[src/rtl/tx_fifo.sv]
// Transmit FIFO between an APB write port and the serial transmit logic.
// Storage is plain registers so the array can be cleared asynchronously.
module tx_fifo #(
    parameter int DATA_WIDTH = 8,
    parameter int DEPTH      = 4
) (
    input  logic                  PCLK,
    input  logic                  CLEAR,
    input  logic                  PSEL,
    input  logic                  PWRITE,
    input  logic [DATA_WIDTH-1:0] PWDATA,
    input  logic                  NextWord,
    output logic [DATA_WIDTH-1:0] TxData,
    output logic                  TxValid,
    output logic                  SSPTXINTR
);

    localparam int PTR_W = (DEPTH > 1) ? $clog2(DEPTH) : 1;
    localparam int CNT_W = PTR_W + 1;
    localparam logic [CNT_W-1:0] FULL_COUNT = CNT_W'(DEPTH);

    logic [PTR_W-1:0] wr_ptr_q, wr_ptr_d;
    logic [PTR_W-1:0] rd_ptr_q, rd_ptr_d;
    logic [CNT_W-1:0] count_q, count_d;

    logic wr_req;
    logic is_full;
    logic is_empty;
    logic write_blocked;
    logic wr_en;
    logic rd_en;

    logic [DATA_WIDTH-1:0] mem_rd [DEPTH];

    always_comb begin
        wr_req   = PSEL && PWRITE;
        is_full  = (count_q == FULL_COUNT);
        is_empty = (count_q == '0);
        // A write that hits a full FIFO freezes the whole edge, including any pop.
        write_blocked = wr_req && is_full;
        wr_en         = wr_req && !is_full;
        rd_en         = NextWord && !is_empty && !write_blocked;
    end

    always_comb begin
        wr_ptr_d = wr_ptr_q;
        rd_ptr_d = rd_ptr_q;
        count_d  = count_q;
        if (wr_en) begin
            wr_ptr_d = wr_ptr_q + PTR_W'(1);
        end
        if (rd_en) begin
            rd_ptr_d = rd_ptr_q + PTR_W'(1);
        end
        case ({wr_en, rd_en})
            2'b10:   count_d = count_q + CNT_W'(1);
            2'b01:   count_d = count_q - CNT_W'(1);
            default: count_d = count_q;
        endcase
    end

    always_ff @(posedge PCLK or posedge CLEAR) begin
        if (CLEAR) begin
            wr_ptr_q <= '0;
            rd_ptr_q <= '0;
            count_q  <= '0;
        end else begin
            wr_ptr_q <= wr_ptr_d;
            rd_ptr_q <= rd_ptr_d;
            count_q  <= count_d;
        end
    end

    genvar gi;
    generate
        for (gi = 0; gi < DEPTH; gi++) begin : g_entry
            logic [DATA_WIDTH-1:0] entry_q, entry_d;

            always_comb begin
                entry_d = entry_q;
                if (wr_en && (wr_ptr_q == PTR_W'(gi))) begin
                    entry_d = PWDATA;
                end
            end

            always_ff @(posedge PCLK or posedge CLEAR) begin
                if (CLEAR) begin
                    entry_q <= '0;
                end else begin
                    entry_q <= entry_d;
                end
            end

            assign mem_rd[gi] = entry_q;
        end
    endgenerate

    // Head word and flags depend only on registered state.
    assign TxData    = mem_rd[rd_ptr_q];
    assign TxValid   = !is_empty;
    assign SSPTXINTR = is_full;

endmodule

[config.mk]
export PLATFORM = ihp-sg13g2
export DESIGN_NAME = tx_fifo
export DESIGN_NICKNAME = d
export VERILOG_FILES = /design/src/rtl/tx_fifo.sv
export SDC_FILE = /design/constraint.sdc
export NUM_CORES = 1
export LEC_CHECK = 0
export BUFFER_PORTS_ARGS = -buffer_cell sg13g2_buf_2
export CORE_UTILIZATION = 61
export CTS_CLUSTER_SIZE = 8
export DETAILED_ROUTE_END_ITERATION = 10
export HOLD_SLACK_MARGIN = 0.15
export PLACE_DENSITY = 0.94
export SYNTH_ARGS = -nofsm -noshare
export SYNTH_HDL_FRONTEND = slang
export SYNTH_SLANG_ARGS = --single-unit
[constraint.sdc]
create_clock -name PCLK -period 3.4 [get_ports PCLK]
set_clock_uncertainty 0.1 [all_clocks]
set_input_delay 0.85 -clock PCLK [delete_from_list [all_inputs] [get_ports PCLK]]
set_output_delay 0.85 -clock PCLK [all_outputs]
set_load 0.1 [all_outputs]
==> results of run 1 <==
[critical path: cells and delay by family (launching register included)]
| family | cells | cell delay [ns] |
|---|---|---|
| buf+inv | 2 | 0.49 |
| mux | 1 | 0.31 |
| flops | 1 | 0.25 |
[stage by stage]
step / setup slack (ns) / std cells / utilization
2_1_floorplan: 1.50 / 118 / -
3_3_place_gp: 1.30 / 141 / 0.694
3_5_place_dp: 1.27 / 141 / 0.694
4_1_cts: 1.18 / 151 / 0.722
5_1_grt: 1.12 / 151 / 0.722
6_report: 1.19 / 151 / 0.722
[cells in the mapped netlist]
cell type	count
a21oi_1	4
nand3b_1	3
or2_1	1
nor2b_1	1
and3_1	2
buf_8	2
or2_2	1
nand2_1	1
and2_1	2
a221oi_1	1
buf_4	2
nor2_1	2
nand2b_1	2
buf_1	2
xnor2_1	4
inv_1	1
mux4_1	8
nor2_2	1
a21oi_2	1
mux2_2	2
mux2_1	32
nand4_1	1
xor2_1	1
nand2_2	2
dfrbpq_1	39
[state kept, by name, summed over array words and instances (netlist names)]
| register | count |
|---|---|
| wr_ptr_q | 2 |
| g_entry.entry_q | 32 |
| count_q | 3 |
| rd_ptr_q | 2 |
[kinds of logic (layout without fill, tap and decap cells)]
kind of cell	count (synthesis)	in the layout	synth area share
buffers and inverters	7	40	0.0295
AO/OA/AOI/OAI	6	6	0.0200
flip-flops	39	39	0.585
multiplexers	42	42	0.283
XOR/XNOR	5	5	0.0222
AND/OR/NAND/NOR	19	19	0.0595
[routing by layer]
layer   share of wire  GRT usage  routed length, um
Metal2           0.55      0.162               2720
Metal3           0.43     0.0940               2110
Metal4          0.018          0                 87
Metal5              0          0                  0
[final timing paths]
kind,end,slack (ns),cells after the start
min in group asynchronous,count_q[1],0.79,2
worst max register to register,g_entry[1].entry_q[5],1.84,4
worst min-delay path,g_entry[0].entry_q[5],0.22,1
worst max-delay path,TxData[5],1.19,3
worst min register to register,g_entry[0].entry_q[5],0.22,1
max in group asynchronous,g_entry[1].entry_q[4],1.85,4
[power by group through the flow]
| stage | clock, uW | combinational [uW] | sequential (uW) |
|---|---|---|---|
| 2_1_floorplan | 0 | 712 | 988 |
| 3_3_place_gp | 0 | 784 | 1030 |
| 3_5_place_dp | 0 | 801 | 1040 |
| 4_1_cts | 196 | 805 | 1040 |
| 5_1_grt | 214 | 835 | 1050 |
| 6_report | 193 | 799 | 1040 |
[final cells by class]
type,instances,area share
clock buffers,9,0.0367
clock inverters,1,0.00153
repair buffers,29,0.0703
inverters,1,0.00153
multi-input cells,72,0.353
flip-flops and latches,39,0.537
==> impl_metrics.env, run 1 <==
export IMPL_synth_nets=131
export IMPL_min_period_ns=2.21
export IMPL_fin_nets=165
export IMPL_crit_fanout=7
export IMPL_grt_remaining_overflow=0
export IMPL_cts_max_path_buffers=2
export IMPL_antenna_found_initial=0
export IMPL_clock_sinks=39
export IMPL_finalInstanceArea_mm2=0.00356
export IMPL_max_freq_ghz=0.453
export IMPL_port_buffers=22
export IMPL_yosys_register_bits=39
export IMPL_die_x_um=108
export IMPL_yosysTopAreaCellShare=0.585
export IMPL_grt_max_degree=9
export IMPL_switching_share=0.339
export IMPL_hp_start="g_entry[0].entry_q[5]"
export IMPL_grt_pass1_wl_mm=7.94
export IMPL_num_rows=18
export IMPL_layout_common_cells="39 x dfrbpq_1, 32 x mux2_1, 22 x buf_2"
export IMPL_tightest_slew_ns=0.592
export IMPL_final_antenna_net_count=0
export IMPL_setup_viol=0
export IMPL_syn_inst=118
export IMPL_final_common_cell="dfrbpq_1"
export IMPL_fin_tns_setup_ns=0
export IMPL_outcome="finished clean"
export IMPL_switchingPower_uw=687
export IMPL_drive_gt1_frac=0.252
export IMPL_synthToLayoutAreaGrowth_pct=9.06
export IMPL_drc=0
export IMPL_tap_cells=0
export IMPL_p_int_uw=1340
export IMPL_post_cts_setup_buffers=0
export IMPL_period_share=0.650
export IMPL_die_h_um=108
export IMPL_vias=1072
export IMPL_critPathSlowestCell="mux4_1"
export IMPL_p_comb_frac=0.394
export IMPL_rr_startpoint="count_q[0]"
export IMPL_fillerInstances=194
export IMPL_synth_area_leaders="dfrbpq_1 59%, mux2_1 18%, mux4_1 9.3%, xnor2_1 1.8%, buf_8 1.4%"
export IMPL_drv_slew=0
export IMPL_gp_congestion=0.469
export IMPL_finalPower_uw=2030
export IMPL_yosys_warnings=1
export IMPL_grt_util_all_layers=0.0617
export IMPL_rsz0062_at_grt="no"
export IMPL_cts_resized=0
export IMPL_cts_buffers=9
export IMPL_seq_area_mm2=0.00191
export IMPL_detail_route_wl_per_cell_um=32.6
export IMPL_drv_fanout=0
export IMPL_cts_root_buffer="buf_4"
export IMPL_postCtsHoldBufs=0
export IMPL_multi_input_area_mm2=0.00126
export IMPL_cpPeakStageDelay_ns=0.31
export IMPL_cts_tree="built"
export IMPL_pwr_share_clk=0.095
export IMPL_avgSynthCellArea_um2=27.7
export IMPL_ys_seq_area_frac=0.585
export IMPL_dp_hpwl_mm=3.77
export IMPL_startpoint_type="flop"
export IMPL_die_area_mm2=0.0117
export IMPL_htreeDepth=3
export IMPL_end_kind="output pin"
export IMPL_worst_hold_slack_ns=0.219
export IMPL_via_per_inst=7.10
export IMPL_crit_path_start="rd_ptr_q[0]"
export IMPL_power_density_mw_per_mm2=569
export IMPL_synth_area_mm2=0.00326
export IMPL_peakVddDrop_mv=2.90
export IMPL_diodes=0
export IMPL_critical_path_class="reg -> out"
export IMPL_drt_total_wl_mm=4.92
export IMPL_min_path_type="reg -> reg"
export IMPL_p_leak_uw=0.114
export IMPL_synthDistinctLibCells=25
export IMPL_ios=23
export IMPL_initial_core_util=0.662
export IMPL_yosysTopAreaCell="dfrbpq_1"
export IMPL_cap_violations=0
export IMPL_path_cells="buf_1 -> mux4_1 -> buf_2"
export IMPL_hold_viol_final=0
export IMPL_insertion_delay_ns=0.21
export IMPL_slew_headroom=0.764
export IMPL_core_area_mm2=0.00493
export IMPL_first_global_vias=1161
export IMPL_power_frac_seq=0.511
export IMPL_first_pass_iters=4
export IMPL_dpl_cell_area_mm2=0.00342
export IMPL_critical_path_required_ns=2.45
export IMPL_clkTransAtPathRegs_ns=0.04
export IMPL_drt_initial_drc_count=29
export IMPL_arrival_ns=1.26
(Power assumes the default switching activity.)
==> inputs of run 2 (changes only) <==
--- a/config.mk
+++ b/config.mk
@@ -6,11 +6,11 @@
 export NUM_CORES = 1
 export LEC_CHECK = 0
 export BUFFER_PORTS_ARGS = -buffer_cell sg13g2_buf_2
-export CORE_UTILIZATION = 61
+export CORE_UTILIZATION = 51
 export CTS_CLUSTER_SIZE = 8
 export DETAILED_ROUTE_END_ITERATION = 10
 export HOLD_SLACK_MARGIN = 0.15
-export PLACE_DENSITY = 0.94
+export PLACE_DENSITY = 0.85
 export SYNTH_ARGS = -nofsm -noshare
 export SYNTH_HDL_FRONTEND = slang
 export SYNTH_SLANG_ARGS = --single-unit
==> constraint.sdc (replaced) <==
create_clock -name PCLK -period 1.86 [get_ports PCLK]
set_clock_uncertainty 0.1 [all_clocks]
set_input_delay 0.465 -clock PCLK [delete_from_list [all_inputs] [get_ports PCLK]]
set_output_delay 0.465 -clock PCLK [all_outputs]
set_load 0.1 [all_outputs]
==> run 2 against run 1 <==
Net effect:
- sequential cell count is the same
- non-clock buffer count grew 6
- largest cell class unchanged
- highest routed layer unchanged
- via count shrank 0.75%
==> impl_metrics.env, run 2 (same netlist as run 1, synthesis figures left out) <==
export IMPL_outcome="finished clean"
export IMPL_drv_slew=0
export IMPL_fillerInstances=272
export IMPL_via_per_inst=6.78
export IMPL_hp_start="g_entry[1].entry_q[2]"
export IMPL_critical_path_class="reg -> out"
export IMPL_grt_util_all_layers=0.0543
export IMPL_fin_nets=171
export IMPL_crit_fanout=6
export IMPL_cts_max_path_buffers=2
export IMPL_first_pass_iters=4
export IMPL_cts_resized=0
export IMPL_drt_total_wl_mm=4.79
export IMPL_max_freq_ghz=0.585
export IMPL_num_rows=20
export IMPL_diodes=0
export IMPL_cts_root_buffer="buf_4"
export IMPL_gp_congestion=0.468
export IMPL_final_antenna_net_count=0
export IMPL_top_regs="g_entry.entry_q (32), count_q (3)"
export IMPL_layout_common_cells="39 x dfrbpq_1, 32 x mux2_1, 23 x buf_2"
export IMPL_clkTransAtPathRegs_ns=0.04
export IMPL_cpPeakStageDelay_ns=0.33
export IMPL_antenna_found_initial=0
export IMPL_seq_area_mm2=0.00191
export IMPL_drt_initial_drc_count=71
export IMPL_path_cells="buf_1 -> mux4_1 -> buf_2"
export IMPL_post_cts_setup_buffers=0
export IMPL_final_common_cell="dfrbpq_1"
export IMPL_arrival_ns=1.15
export IMPL_first_global_vias=1203
export IMPL_cts_tree="built"
export IMPL_grt_remaining_overflow=0
export IMPL_min_period_ns=1.71
export IMPL_regMostFlops="g_entry.entry_q"
export IMPL_die_x_um=115
export IMPL_dp_hpwl_mm=3.62
export IMPL_drive_gt1_frac=0.248
export IMPL_largest_reg_flops=32
export IMPL_die_area_mm2=0.0132
export IMPL_hold_viol_final=0
export IMPL_min_path_type="reg -> reg"
export IMPL_clock_sinks=39
export IMPL_power_density_mw_per_mm2=1020
export IMPL_period_share=0.920
export IMPL_drv_fanout=0
export IMPL_fin_tns_setup_ns=0
export IMPL_utilization=0.598
export IMPL_path_delay_family="buffers and inverters"
export IMPL_initial_core_util=0.542
export IMPL_htreeDepth=3
export IMPL_tap_cells=0
export IMPL_die_h_um=115
export IMPL_grt_pass1_wl_mm=7.72
export IMPL_rsz0062_at_grt="no"
export IMPL_insertion_delay_ns=0.21
export IMPL_cap_violations=0
export IMPL_rr_startpoint="count_q[0]"
export IMPL_grt_max_degree=9
export IMPL_critical_path_required_ns=1.29
export IMPL_ios=23
export IMPL_slew_headroom=0.894
export IMPL_critPathSlowestCell="dfrbpq_1"
export IMPL_detail_route_wl_per_cell_um=30.5
export IMPL_end_kind="output pin"
export IMPL_p_leak_uw=0.179
export IMPL_cts_buffers=9
export IMPL_multi_input_area_mm2=0.00126
export IMPL_port_buffers=22
export IMPL_startpoint_type="flop"
export IMPL_peakVddDrop_mv=7.07
export IMPL_crit_path_start="rd_ptr_q[0]"
export IMPL_critPathBufInv=2
export IMPL_drc=0
export IMPL_tightest_slew_ns=0.265
export IMPL_synthToLayoutAreaGrowth_pct=10.5
export IMPL_vias=1064
export IMPL_core_area_mm2=0.00602
export IMPL_postCtsHoldBufs=0
export IMPL_setup_viol=0
==> run 2: changes by cell type in the layout (fill, tap and decap cells not counted), sizes merged <==
cell / delta
buf: +6
==> run 2: final timing paths <==
path                                          to  slack (ns)  cells past startpoint
hold reg to reg            g_entry[1].entry_q[2]        0.22                      1
hold / removal             g_entry[1].entry_q[2]        0.22                      1
setup reg to reg           g_entry[3].entry_q[0]        0.53                      4
min in group asynchronous            rd_ptr_q[1]        0.42                      2
setup / recovery                       TxData[4]        0.15                      3
max in group asynchronous  g_entry[0].entry_q[3]        0.75                      4
==> run 2: power by group <==
part           switching, uW  internal, uW  total (uW)
logic                    858           577        1440
registers                211          1700        1910
clock network            174           179         353
total                   1240          2450        3700
==> run 2: layout make-up <==
class	count	share of cell area
Clock inverter	1	0.00151
Sequential cell	39	0.530
Timing Repair Buffer	35	0.0820
Inverter	1	0.00151
Clock buffer	9	0.0362
Multi-Input combinational cell	72	0.349
==> run 2: worst register-to-register path, stage by stage, from the launching register on <==
cell	delay [ns]
dfrbpq_1	0.28
nor2_2	0.11
a21oi_2	0.17
and3_1	0.33
mux2_1	0.22
==> run 2: layer usage <==
| layer | GRT usage | part of all wire | vias to the layer above | wire, um |
|---|---|---|---|---|
| Metal2 | 0.139 | 0.55 | 499 | 2660 |
| Metal5 | 0 | 0 | - | 0 |
| Metal4 | 0 | 0.020 | 0 | 95 |
| Metal3 | 0.0846 | 0.43 | 16 | 2040 |
| Metal1 | - | - | 549 | - |
==> run 2: through the flow <==
step / hold slack [ns] / setup slack, ns / cells / instance area (um2) / power [uW]
after floorplan: 0.187 / 0.349 / 118 / 3260 / 3110
after global placement: 0.203 / 0.325 / 147 / 3470 / 3320
after detailed placement: 0.210 / 0.294 / 147 / 3470 / 3360
after CTS: 0.222 / 0.143 / 157 / 3610 / 3720
after global routing: 0.233 / 0.0813 / 157 / 3610 / 3840
final: 0.221 / 0.150 / 157 / 3610 / 3700
